**src/rtl/pc_sequencer.sv**
```systemverilog
// Instruction fetch sequencer: drives the external PC register, issues fetches
// to instruction memory and buffers one delivered instruction for downstream.
module pc_sequencer #(
    parameter logic [31:0] RESET_VECTOR = 32'h0000_0000,
    parameter logic [31:0] TRAP_VECTOR  = 32'h0000_0004
) (
    input  logic        clk,
    input  logic        rst_n,
    input  logic [31:0] pc_q,
    output logic [31:0] pc_next,
    output logic        pc_write_enable,
    output logic        imem_req,
    output logic [31:0] imem_addr,
    input  logic        imem_ack,
    input  logic [31:0] imem_rdata,
    input  logic        stall,
    input  logic        redirect_valid,
    input  logic [31:0] redirect_target,
    input  logic        trap,
    output logic        instr_valid,
    output logic [31:0] instr,
    output logic [31:0] instr_pc
);

    localparam logic [1:0] S_IDLE = 2'd0;
    localparam logic [1:0] S_REQ  = 2'd1;
    localparam logic [1:0] S_WAIT = 2'd2;

    logic [1:0]  state_q, state_d;
    logic [31:0] addr_q, addr_d;
    logic        trap_pend_q, trap_pend_d;
    logic        redir_pend_q, redir_pend_d;
    logic [31:0] tgt_q, tgt_d;
    logic        vld_q, vld_d;
    logic [31:0] instr_q, instr_d;
    logic [31:0] ipc_q, ipc_d;

    logic        hold, req, ack_ok, fill;
    logic        eff_trap, eff_redir;
    logic [31:0] eff_tgt, addr;

    always_comb begin
        hold      = vld_q & stall;
        eff_trap  = trap_pend_q | trap;
        eff_redir = redir_pend_q | redirect_valid;
        // Newest redirect wins; target is kept word-aligned from capture onward.
        eff_tgt   = (redirect_valid ? redirect_target : tgt_q) & ~32'h3;

        req  = 1'b0;
        addr = 32'h0;
        case (state_q)
            S_REQ: begin
                req  = ~hold;
                addr = pc_q;
            end
            S_WAIT: begin
                req  = 1'b1;
                addr = addr_q;
            end
            default: ;
        endcase

        // Reset overrides everything so a late ack is never seen.
        if (!rst_n) begin
            req  = 1'b0;
            addr = 32'h0;
        end

        ack_ok = req & imem_ack;
        fill   = ack_ok & ~eff_trap & ~eff_redir;

        state_d = state_q;
        case (state_q)
            S_IDLE:  state_d = S_REQ;
            S_REQ:   if (req && !imem_ack) state_d = S_WAIT;
            S_WAIT:  if (imem_ack) state_d = S_REQ;
            default: state_d = S_IDLE;
        endcase

        addr_d = addr_q;
        if (state_q == S_REQ && req && !imem_ack) addr_d = pc_q;

        trap_pend_d  = ack_ok ? 1'b0 : eff_trap;
        redir_pend_d = ack_ok ? 1'b0 : eff_redir;
        tgt_d        = eff_tgt;

        pc_write_enable = ack_ok;
        pc_next         = pc_q;
        if (ack_ok) begin
            if (eff_trap)       pc_next = TRAP_VECTOR;
            else if (eff_redir) pc_next = eff_tgt;
            else                pc_next = pc_q + 32'd4;
        end
        if (!rst_n) begin
            pc_write_enable = 1'b1;
            pc_next         = RESET_VECTOR;
        end

        vld_d   = fill | (vld_q & stall & ~trap & ~redirect_valid);
        instr_d = fill ? imem_rdata : instr_q;
        ipc_d   = fill ? addr : ipc_q;
    end

    always_ff @(posedge clk) begin
        if (!rst_n) begin
            state_q      <= S_IDLE;
            addr_q       <= 32'h0;
            trap_pend_q  <= 1'b0;
            redir_pend_q <= 1'b0;
            tgt_q        <= 32'h0;
            vld_q        <= 1'b0;
            instr_q      <= 32'h0;
            ipc_q        <= 32'h0;
        end else begin
            state_q      <= state_d;
            addr_q       <= addr_d;
            trap_pend_q  <= trap_pend_d;
            redir_pend_q <= redir_pend_d;
            tgt_q        <= tgt_d;
            vld_q        <= vld_d;
            instr_q      <= instr_d;
            ipc_q        <= ipc_d;
        end
    end

    assign imem_req    = req;
    assign imem_addr   = addr;
    assign instr_valid = vld_q;
    assign instr       = instr_q;
    assign instr_pc    = ipc_q;

endmodule

```
**config.mk**
```make
export PLATFORM = asap7
export DESIGN_NAME = pc_sequencer
export DESIGN_NICKNAME = d
export VERILOG_FILES = /design/src/rtl/pc_sequencer.sv
export SDC_FILE = /design/constraint.sdc
export NUM_CORES = 1
export LEC_CHECK = 0
export ABC_AREA = 1
export BUFFER_PORTS_ARGS = -buffer_cell BUFx4_ASAP7_75t_R
export CAP_MARGIN = 0
export CORE_ASPECT_RATIO = 0.9
export CORE_UTILIZATION = 60
export CORNER = BC
export CTS_CLUSTER_DIAMETER = 40
export DETAILED_ROUTE_END_ITERATION = 8
export GPL_ROUTABILITY_DRIVEN = 0
export PLACE_DENSITY = 0.95
export SLEW_MARGIN = 5
export SYNTH_ARGS = -nofsm -noshare
export SYNTH_HDL_FRONTEND = slang
export SYNTH_SLANG_ARGS = --single-unit
```
**constraint.sdc**
```tcl
# times in ps, capacitances in fF
create_clock -name clk -period 380 [get_ports clk]
set_clock_uncertainty 10 [all_clocks]
set_input_delay 76 -clock clk [delete_from_list [all_inputs] [get_ports clk]]
set_output_delay 76 -clock clk [all_outputs]
set_load 5 [all_outputs]
```
==> results of run 1 <==
==> cell usage after synthesis (all sizes together) <==
cell,n,area (um2)
AND4,1,0.102
OA21,9,0.919
AO21,40,3.50
AOI211,32,5.60
DFFHQN,131,38.2
OAI22,32,4.67
NAND2,78,6.94
NOR2,181,15.9
NAND3,13,2.22
AND2,127,11.1
BUF,80,6.37
OAI21,111,12.9
OR4,1,0.102
INV,166,7.30
AO221,1,0.146
AO32,3,0.350
AOI21,19,2.22
AO22,9,1.18
XOR2,7,1.12
OA22,1,0.146
AND3,3,0.262
NOR3,11,1.76
==> sequential cells by signal (all words and copies together), names as in the netlist <==
register and flops:
addr_q 32, instr 32, instr_pc 32, instr_valid 1, redir_pend_q 1, state_q 2, tgt_q 30, trap_pend_q 1
==> stage by stage <==
stage,cell area [um2],util (%)
after floorplan,123,-
after global placement,145,71.3
after detailed placement,145,71.3
after CTS,151,74.3
after global routing,151,74.3
final,151,74.3
==> path summary, 6_finish.rpt <==
path / startpoint / endpoint / slack (ps) / cells past startpoint
setup / recovery: state_q[1]$_SDFFE_PN0P_ / pc_next[1] / 13 / 9
hold / removal: imem_rdata[19] / instr[19]$_SDFFE_PN0P_ / 21 / 3
setup reg to reg: state_q[0]$_SDFFE_PN0P_ / instr[0]$_SDFFE_PN0P_ / 73 / 10
hold reg to reg: addr_q[0]$_SDFFE_PN0P_ / addr_q[0]$_SDFFE_PN0P_ / 26 / 1
==> worst reg2reg max path, stage by stage (launching register included) <==
cell                  delay (ps)
DFFHQNx1_ASAP7_75t_R          43
INVx1_ASAP7_75t_R             11
NAND2x1_ASAP7_75t_R           10
OAI21x1_ASAP7_75t_R           23
NAND3x2_ASAP7_75t_R           18
NOR2x2_ASAP7_75t_R            28
BUFx3_ASAP7_75t_R             28
NAND2x2_ASAP7_75t_R           14
BUFx6f_ASAP7_75t_R            24
AND2x2_ASAP7_75t_R            79
NOR2x1_ASAP7_75t_R             9
==> cell usage in the layout (no fill, tap or decap), types with 2 or more instances in the layout <==
cell type and instances:
BUFx4_ASAP7_75t_R 231, NOR2x1_ASAP7_75t_R 180, INVx1_ASAP7_75t_R 160, DFFHQNx1_ASAP7_75t_R 131, AND2x2_ASAP7_75t_R 127, OAI21x1_ASAP7_75t_R 111
NAND2x1_ASAP7_75t_R 76, AO21x1_ASAP7_75t_R 40, OAI22x1_ASAP7_75t_R 32, AOI211x1_ASAP7_75t_R 32, AOI21x1_ASAP7_75t_R 19, BUFx10_ASAP7_75t_R 16
BUFx3_ASAP7_75t_R 13, NAND3x1_ASAP7_75t_R 12, NOR3x1_ASAP7_75t_R 11, AO22x1_ASAP7_75t_R 9, OA21x2_ASAP7_75t_R 9, XOR2x2_ASAP7_75t_R 7
INVx2_ASAP7_75t_R 6, BUFx6f_ASAP7_75t_R 6, INVx5_ASAP7_75t_R 5, AO32x1_ASAP7_75t_R 3, AND3x1_ASAP7_75t_R 3, INVx3_ASAP7_75t_R 3
NAND2x2_ASAP7_75t_R 2, BUFx24_ASAP7_75t_R 2, INVx6_ASAP7_75t_R 2
==> where the power goes <==
group | switching [uW] | internal (uW) | total (uW)
logic | 193 | 141 | 334
clock network | 260 | 345 | 605
registers | 8.72 | 543 | 552
==> cell families after synthesis <==
family | count (synthesis)
AOI/OAI and AO/OA | 257
xor gates and xnor gates | 7
buffers and inverters | 246
and+or+nand+nor | 415
DFF | 131
==> repair_timing <==
action / 4_1_cts / 5_1_grt
setup endpoints to repair: 0 / 15
hold buffers: 0 / 0
gates resized for setup: 0 / 2
==> cell type report <==
cell class | count | area (um2)
inverter | 166 | 7.35
timing repair buffer | 249 | 25.5
sequential | 131 | 38.2
clock buffer | 19 | 4.24
fill | 988 | 52.2
clock inverter | 13 | 1.78
multi-input combinational | 679 | 71.2
tap | 100 | 2.92
==> routing by layer <==
layer  wire, um  up-vias  share of wire, %
M1            -     3678                 -
M2          991     4792                35
M3         1350      632                47
M4          367      156                13
M5          138        0               4.8
M6            0        0                 0
M7            0        -                 0
==> run summary, run 1 <==
The total chip power came out at between 1000 and 1500 uW. The antenna diode instance count came out at 0. The clock passes through at most 2 buffers.

The clock latency on the worst-skew pair came out at approximately 62 ps. From left edge to right edge, the die measures roughly 17 um. The critical path arrival is between 200 and 300 ps. Measured against its own limit, the worst slew margin works out to a little under three fifths. Once the floorplan was initialized, standard cells occupied between 60% and 70% of the core. Of the total synthesized cell area, the portion taken by XOR and XNOR cells is 0.912%. The average footprint of a synthesized cell came out at between 0.1 and 0.15 um2. After Yosys synthesis, and, or, nand and nor cells account for between 30% and 40% of the synthesized area. The critical path contains buffers and inverters numbering 3 combined. The number of sinks driven by the clock tree came out at between 100 and 150.

The tool flagged a number of max-cap violations equal to 0. The root buffer cell chosen for the clock tree is BUFx4_ASAP7_75t_R. The first-pass iteration count of the detailed router came out at 4. The overall fraction of global-route tracks in use is between 10% and 20%. Of the available clock period, the critical path in the final layout requires between 90% and 100%. The global-route wire length before repair is ~4400 um. In the global route stage, M4 resource usage came out at about 5.4%.

STA puts the critical path data required time at around 290 ps. The number of I/O port buffers is 230. The power per cell area came out at 9870 mW/mm2. The run finished with clean final reports. The post-synthesis net count is between 1,000 and 1,500. The vertical die dimension came out at approximately 16 um. The post-detailed-route wirelength per cell came out at around 2.1 um. The post-synthesis adder-cell area fraction is 0%. The kind of cell with the highest combined delay along the critical path is simple AND/OR/NAND/NOR gates. The number of buffers inserted during clock tree synthesis is 17. The count of final hold-check violations came out at 0.

The via count of the first global-routing pass came to 8,773. Sequential elements use 31.0% of the synthesized area. The via count is about 9,300. On the critical path, the stage with the largest delay is an instance of DFFHQNx1_ASAP7_75t_R. The setup-violating endpoint count in the final report came out at 0.

Before CTS, the worst setup slack after placement is ~29 ps. For this run, the number of standard cells in the final layout without fillers is between 1,000 and 1,500. The cell area after synthesis came out at 123 um2. The delay of the slowest cell on the worst path is 44 ps. The signal on the critical path passes through INVx1 -> NAND2x1 -> OAI21x1 -> NAND3x2 -> NOR2x2 -> BUFx3 -> NAND2x2 -> AOI21x1 -> BUFx4. Relative to the synthesized area, the layout overhead comes to 22.8%.

The routed via count divided by cell count came out at around 7. The post-route setup TNS came out at 0 ps. The row count came out at 50.

The endpoint class of the critical path is an output pin. The post-CTS clock slew at the launch and capture registers of the worst setup and hold paths is ~15 ps. For this run, the number of Yosys warnings is 1. The pin count of the biggest net entering global routing is 78. Across all setup checks in the final design, the least slack found is around 13 ps.

The kind of critical path is flip-flop to output pin. Subtracting the final worst setup slack from the clock period gives roughly 370 ps. The peak supply drop is around 4.8 mV. The post-synthesis cell count came out at roughly 1,100.

For this run, global-route usage on M2 was measured as between 20 and 30%. Synthesis inferred roughly 130 register bits. The sum of net half-perimeters after detailed placement is ~2200 um. The floorplan die area came out at between 200 and 300 um2. TritonCTS built the clock tree. Timing would allow up to roughly 2700 MHz.

The number of distinct standard cells referenced by the synthesized netlist is 29. Setup repair after global routing could not meet its margin everywhere. For this run, design rule violations remaining after detail routing come to 0. The M3 demand-to-capacity share in global routing is ~26%. The number of top-level pins is about 230. The number of nets with antenna violations after routing is 0. After synthesis, the largest family of logic cells by area is simple AND/OR/NAND/NOR gates. In this run, the number of DRC markers left after iteration 0 of detailed routing was 190. Of all nets on the critical path, the largest fanout is 9.

After clock tree synthesis, the setup repair step added 0 buffers. The class of the tightest hold or removal check is input pin to flip-flop. The element type at the critical path start is a flip-flop.

The count of H-tree levels built during CTS is 4. The total core area came out at 203 um2. The final number of max-transition violations was 0. The sum of routed wire length over all layers is 2850 um. The pin slew with the least headroom to its limit is 143 ps. The cell leakage power is between 0.09 and 0.1 uW. The tightest hold margin came out at 20.5 ps. The final-stage net count came out at 1,346. The fraction of the mapped netlist area in compound gates came out at 25.7%. After detailed placement, the design holds a cell count of approximately 1,300. The layer flagged by global routing as most heavily used is M2. The total congestion overflow after global routing is 0. The share of final-layout standard cells stronger than drive strength 1 came out at about a third.
Power figures use the tool's default switching activity.
==> run 2: changes to the inputs <==
--- a/config.mk
+++ b/config.mk
@@ -14,6 +14,7 @@
 export CTS_CLUSTER_DIAMETER = 40
 export DETAILED_ROUTE_END_ITERATION = 8
 export GPL_ROUTABILITY_DRIVEN = 0
+export MAX_ROUTING_LAYER = M5
 export PLACE_DENSITY = 0.95
 export SLEW_MARGIN = 5
 export SYNTH_ARGS = -nofsm -noshare
==> run 2 against run 1 <==
Utilization rose by 0.42 points. Sequential power is essentially flat. Cell area grew 0.56%. Global-route usage grew 4.1 points. Via count about the same. Total power rose by 3.8%. Non-clock buffer count grew 1. First-iteration DRC count is 1.6% lower. Clock power rose by 9.3%. Largest cell class unchanged.
==> run summary, run 2 (synthesis results as in run 1) <==
Tracing the worst setup path back leads to its startpoint at state_q[1]$_SDFFE_PN0P_. The power per cell area is 10,200 mW/mm2 (+3.2%). The portion of the clock cycle consumed by the worst path in the final layout is 96.7% (about the same). The delay of the slowest cell on the worst path is 43 ps (about the same). In this run the most critical hold path is launched from imem_rdata[9]. The routed via count divided by cell count came out at 6.82 (about the same).

The element type at the critical path start is a flip-flop. The critical-path maximum fanout is 9 (unchanged). The signal on the critical path passes through INVx1 -> NAND2x1 -> OAI21x1 -> NAND3x2 -> NOR2x2 -> INVx1 -> OA22x2 -> BUFx4. The count of buffers added by post-CTS timing repair for setup came out at 0 (unchanged).

The pin count of the biggest net entering global routing is 67 (-14%). The library cells used most frequently in the layout, excluding fill and tap cells, are 231 x BUFx4_ASAP7_75t_R, 180 x NOR2x1_ASAP7_75t_R, 161 x INVx1_ASAP7_75t_R, 131 x DFFHQNx1_ASAP7_75t_R, 127 x AND2x2_ASAP7_75t_R. The number of placed instances with taps included is 1,326 (+0.075%). The most frequent standard cell in the layout excluding fill and tap cells is BUFx4_ASAP7_75t_R. The total DRC errors in the routed layout was 0 (unchanged). The depth of the worst register-to-register path was 10 (unchanged). The final critical-path required period came out at 368 ps (+0.0921 ps). The tightest hold margin came out at 21.3 ps (+0.763 ps). The antenna diode instance count is 0 (unchanged). The number of violations of the max-capacitance limit is 0 (unchanged). The peak supply drop is 4.46 mV (-6.7%). The count of H-tree levels built during CTS is 4 (unchanged).

The utilization after layout is 74.7% (+0.42 points). The first-pass iteration count of the detailed router is 4 (unchanged). The required time at the endpoint of the critical path came to 294 ps (about the same).

In this design, the critical path's most frequently occurring cell is INVx1_ASAP7_75t_R. The path class of the tightest hold or removal check is input pin to flip-flop. The run finished with clean final reports. The sum of net half-perimeters after detailed placement is 2210 um (+0.62%).

The share of final-layout standard cells stronger than drive strength 1 is 34.6% (about the same). The total congestion overflow after global routing is 0 (unchanged). The die extent in x is 17.1 um (unchanged).

For this design, the slowest cell found on the critical path is DFFHQNx1_ASAP7_75t_R. The number of sinks driven by the clock tree is 131 (unchanged). The kind of critical path is flip-flop to output pin.

The depth of the worst hold-timing path came out at 3 (unchanged). The post-route setup TNS came to 0 ps (unchanged). The number of top-level pins is 233 (unchanged). The relative area change from synthesis to final layout came out at 23.5%. The upper clock frequency limit came out at 2720 MHz (about the same). The worst setup path is captured at an output pin. The startpoint identified for the worst register-to-register timing path is state_q[0]$_SDFFE_PN0P_. The final number of max-transition violations is 0 (unchanged). The number of buffers inserted during clock tree synthesis came out at 17 (unchanged). The worst slack after detailed placement is 21.7 ps (-6.88 ps). The post-CTS clock slew at the launch and capture registers of the worst setup and hold paths came out at 15 ps (about the same).

The clock latency on the worst-skew pair was 63 ps (about the same). The number of nets with antenna violations after routing is 0 (unchanged). The cell leakage power came out at 0.0931 uW (+0.80%). The pin slew with the least headroom to its limit is 121 ps (-21.3 ps). The critical path arrival came out at 282 ps (about the same). The row count came out at 50 (unchanged).

The vertical die dimension came out at 15.6 um (unchanged). The final worst-path setup slack is 12.4 ps (-0.0921 ps). The via count of the first global-routing pass is 8,792 (+0.22%).

The floorplan die area is 266 um2 (unchanged). The number of I/O port buffers is 230 (unchanged). TritonCTS built the clock tree. The count of final hold-check violations is 0 (unchanged).

The setup-violating endpoint count in the final report is 0 (unchanged). The overall fraction of global-route tracks in use came out at 17.2% (+4.1 points). The remaining max-slew budget at the tightest pin came out at 62.1% (+6.7 points). The number of cells in the finished layout apart from fillers is 1,358 (+0.074%). The global-route wire length before repair is 4450 um (+0.79%). The final-stage net count is 1,347 (+0.074%). Setup repair after global routing left no endpoint under its margin. The sum of routed wire length over all layers came out at 2870 um (+0.74%). The total core area came out at 203 um2 (unchanged). The via count came out at 9,262 (+0.043%). The post-detailed-route wirelength per cell is 2.11 um (+0.66%). The starting density of the core came out at 60.5% (unchanged). CTS placed an instance of BUFx4_ASAP7_75t_R at the clock tree root. The worst-case clock buffer depth came to 2 (unchanged).

The iteration-0 DRC count of the detailed router is 187 (-1.6%).
run 2: cell count changes in the layout (fill, tap and decap cells not counted), sizes merged:
cell,change
BUF,+4
INV,-4
CKINVDC,+1
run 2: critical path, delay by kind of cell (launching register included):
kind / cells / cell delay (ps)
buf+inv: 3 / 69
simple gates: 3 / 59
compound gates: 2 / 45
flops: 1 / 43
run 2: area by class of cell:
cell class,count,area (um2)
tap,100,2.92
sequential,131,38.2
clock inverter,10,1.76
inverter,166,7.33
timing repair buffer,250,25.6
fill,964,51.4
multi-input combinational,679,71.2
clock buffer,22,5.03
run 2: stage by stage:
step | instance area, um2 | total power, uW
after CTS | 152 | 1550
after floorplan | 123 | 805
after global placement | 145 | 897
after detailed placement | 145 | 900
after global routing | 152 | 1580
final | 152 | 1550
run 2: worst paths after layout:
check | end | slack, ps
worst max-delay path | pc_next[2] | 12
worst min-delay path | instr[9]$_SDFFE_PN0P_ | 21
worst max register to register | instr_pc[5]$_SDFFE_PN0P_ | 81
worst min register to register | addr_q[0]$_SDFFE_PN0P_ | 27
run 2: power by group:
part           total (uW)  internal, uW  switching (uW)
registers             552           543            8.69
logic                 334           142             192
clock network         661           400             261
run 2: timing repair:
| item | in CTS | in global routing |
|---|---|---|
| hold buffers | 0 | 0 |
| endpoints found under the setup margin | 0 | 10 |
| gates resized for setup | 0 | 1 |
run 2: routing by layer:
layer | track usage (%) | wire length, um
M7 | - | 0
M6 | - | 0
M5 | 4.70 | 155
M4 | 4.75 | 372
M3 | 26.0 | 1370
M2 | 29.2 | 970
==> run 3: changes to the inputs <==
--- a/config.mk
+++ b/config.mk
@@ -11,6 +11,7 @@
 export CORE_ASPECT_RATIO = 0.9
 export CORE_UTILIZATION = 60
 export CORNER = BC
+export CTS_BUF_LIST = BUFx8_ASAP7_75t_R BUFx16f_ASAP7_75t_R
 export CTS_CLUSTER_DIAMETER = 40
 export DETAILED_ROUTE_END_ITERATION = 8
 export GPL_ROUTABILITY_DRIVEN = 0
==> run 3 against run 2 <==
Critical path type is now input pin to output pin. Worst hold slack better by 3.4 ps. Cell count unchanged. Highest routed layer unchanged. Cell area up 0.97%. Clock-buffer cell count down 1. Routed wire length up 0.98%. Total power up 9.0%.
==> run summary, run 3 (synthesis results as in run 1) <==
The number of nets with antenna violations after routing came to 0 (unchanged). The power per cell area came out at 11,000 mW/mm2 (+8.0%). The count of H-tree levels built during CTS came out at 4 (unchanged).

The worst slack after detailed placement came to 21.7 ps (unchanged). The iteration-0 DRC count of the detailed router was 247 (+32%). The worst-case clock buffer depth is 2 (unchanged). The clock latency on the worst-skew pair came to 60 ps (-3 ps). The final worst-path setup slack is 12.3 ps (-0.125 ps). The final-stage net count is 1,347 (unchanged). The total core area came to 203 um2 (unchanged). The starting density of the core came to 60.5% (unchanged).

The path class of the tightest hold or removal check is input pin to flip-flop. The library cells used most frequently in the layout, excluding fill and tap cells, are 230 x BUFx4_ASAP7_75t_R, 180 x NOR2x1_ASAP7_75t_R, 161 x INVx1_ASAP7_75t_R, 131 x DFFHQNx1_ASAP7_75t_R, 127 x AND2x2_ASAP7_75t_R. The worst setup path is launched from an input pin. The number of fill cells came to 937 (-2.8%). The final critical-path required period is 368 ps (+0.125 ps). The post-place instance area is 145 um2 (unchanged). The vertical die dimension came out at 15.6 um (unchanged). The library cell used most frequently in the layout, excluding fill and tap cells, is BUFx4_ASAP7_75t_R.

The number of violations of the max-capacitance limit came to 0 (unchanged). The launch point of the critical path is pc_q[5]. In this run the most critical hold path is launched from imem_rdata[9].

The setup-violating endpoint count in the final report is 0 (unchanged). The required time at the endpoint of the critical path was 294 ps (about the same). The total DRC errors in the routed layout came to 0 (unchanged).

Setup repair after global routing left no endpoint under its margin. The row count is 50 (unchanged). The endpoint class of the critical path is an output pin. The share of final-layout standard cells stronger than drive strength 1 came out at 34.6% (unchanged). The sum of routed wire length over all layers came out at 2900 um (+0.98%). The remaining max-slew budget at the tightest pin came out at 60.6% (-1.5 points). The via count came out at 9,362 (+1.1%).

The setup path with the least slack is of type input pin to output pin. The TritonCTS clock tree is built. The final number of max-transition violations came out at 0 (unchanged). The count of final hold-check violations came out at 0 (unchanged).

The antenna diode instance count is 0 (unchanged). The tightest hold margin is 24.6 ps (+3.36 ps). The run finished with clean final reports. The post-route setup TNS came out at 0 ps (unchanged).

The floorplan die area came out at 266 um2 (unchanged). The relative area change from synthesis to final layout is 24.7%. The critical path arrival came out at 282 ps (about the same). The routed via count divided by cell count is 6.89 (+1.1%). The global-route wire length before repair is 4500 um (+1.1%). The overall fraction of global-route tracks in use is 17.4% (+0.20 points). The number of sinks driven by the clock tree is 131 (unchanged).

The number of buffers inserted during clock tree synthesis came out at 17 (unchanged). The pin count of the biggest net entering global routing came out at 67 (unchanged). The peak supply drop came out at 4.95 mV (+11%). The via count of the first global-routing pass is 8,788 (-0.045%).

The portion of the clock cycle consumed by the worst path in the final layout is 96.8% (about the same). The signal on the critical path passes through BUFx4 -> NAND2x1 -> NOR2x1 -> NAND2x1 -> NOR2x1 -> NAND3x1 -> AOI21x1 -> OAI21x1 -> BUFx4. The delay of the slowest cell on the worst path is 35 ps (-9 ps). Among cell families on the critical path, the largest total delay comes from simple AND/OR/NAND/NOR gates. The total congestion overflow after global routing is 0 (unchanged). The upper clock frequency limit is 2720 MHz (about the same). The startpoint identified for the worst register-to-register timing path is state_q[0]$_SDFFE_PN0P_.

The sum of net half-perimeters after detailed placement came out at 2210 um (unchanged). The post-detailed-route wirelength per cell came out at 2.13 um (+0.98%). The first-pass iteration count of the detailed router came out at 4 (unchanged). The count of buffering cells on the critical path with inverters included is 2 (-1). The area of all placed cells without fillers came out at 153 um2 (+0.97%).

The pin slew with the least headroom to its limit is 126 ps (+4.78 ps). The number of top-level pins came out at 233 (unchanged). The slowest stage cell on the critical path is NAND2x1_ASAP7_75t_R.

The post-CTS clock slew at the launch and capture registers of the worst setup and hold paths is 13 ps (-2 ps). The cell leakage power is 0.0948 uW (+1.8%). The die extent in x came out at 17.1 um (unchanged). CTS placed an instance of BUFx8_ASAP7_75t_R at the clock tree root.

The critical-path maximum fanout came out at 6 (-3). The utilization after layout came out at 75.5% (+0.72 points). The number of I/O port buffers came out at 230 (unchanged).
## run 3: cell type report
class                           count  area, um2  area share [%]
Sequential cell                   131       38.2            24.9
Clock buffer                       21       6.44            4.20
Tap cell                          100       2.92            1.90
Clock inverter                     11       1.82            1.19
Timing Repair Buffer              250       25.6            16.7
Multi-Input combinational cell    679       71.2            46.4
Inverter                          166       7.33            4.78
## run 3: repair_timing
| action | in CTS | in global routing |
|---|---|---|
| hold buffers | 0 | 0 |
| resized for setup | 0 | 1 |
| endpoints found under the setup margin | 0 | 10 |
| setup buffers | 0 | 0 |
## run 3: power by group
group / switching (uW) / internal [uW] / total (uW)
Clock: 293 / 506 / 799
Combinational: 193 / 142 / 335
Sequential: 8.76 / 545 / 554
Total: 494 / 1190 / 1690
## run 3: path summary, 6_finish.rpt
kind                                                  end  slack, ps  cells after the start
worst max register to register  instr_pc[13]$_SDFFE_PN0P_         75                     10
worst min register to register     addr_q[0]$_SDFFE_PN0P_         27                      1
worst min-delay path                instr[9]$_SDFFE_PN0P_         25                      3
worst max-delay path                          pc_next[28]         12                      9
## run 3: per-stage QoR
step | power [uW] | cells
after global placement | 897 | 1326
after global routing | 1720 | 1358
after CTS | 1690 | 1358
final | 1690 | 1358
after detailed placement | 900 | 1326
after floorplan | 805 | 1056
## run 3: worst register-to-register path, stage delays in order (launching register included)
cell and delay [ps]:
DFFHQNx1_ASAP7_75t_R 42, INVx1_ASAP7_75t_R 11, NAND2x1_ASAP7_75t_R 10, OAI21x1_ASAP7_75t_R 22
NAND3x2_ASAP7_75t_R 18, NOR2x2_ASAP7_75t_R 26, BUFx3_ASAP7_75t_R 27, NAND2x2_ASAP7_75t_R 14
BUFx3_ASAP7_75t_R 46, AND2x2_ASAP7_75t_R 56, NOR2x1_ASAP7_75t_R 8
## run 3: layer usage
layer | vias up | wire, um | global-route usage, %
M1 | 3680 | - | -
M2 | 4843 | 998 | 30.0
M3 | 678 | 1360 | 25.8
M4 | 161 | 377 | 4.64
M5 | 0 | 163 | 5.10
M6 | 0 | 0 | -
M7 | - | 0 | -
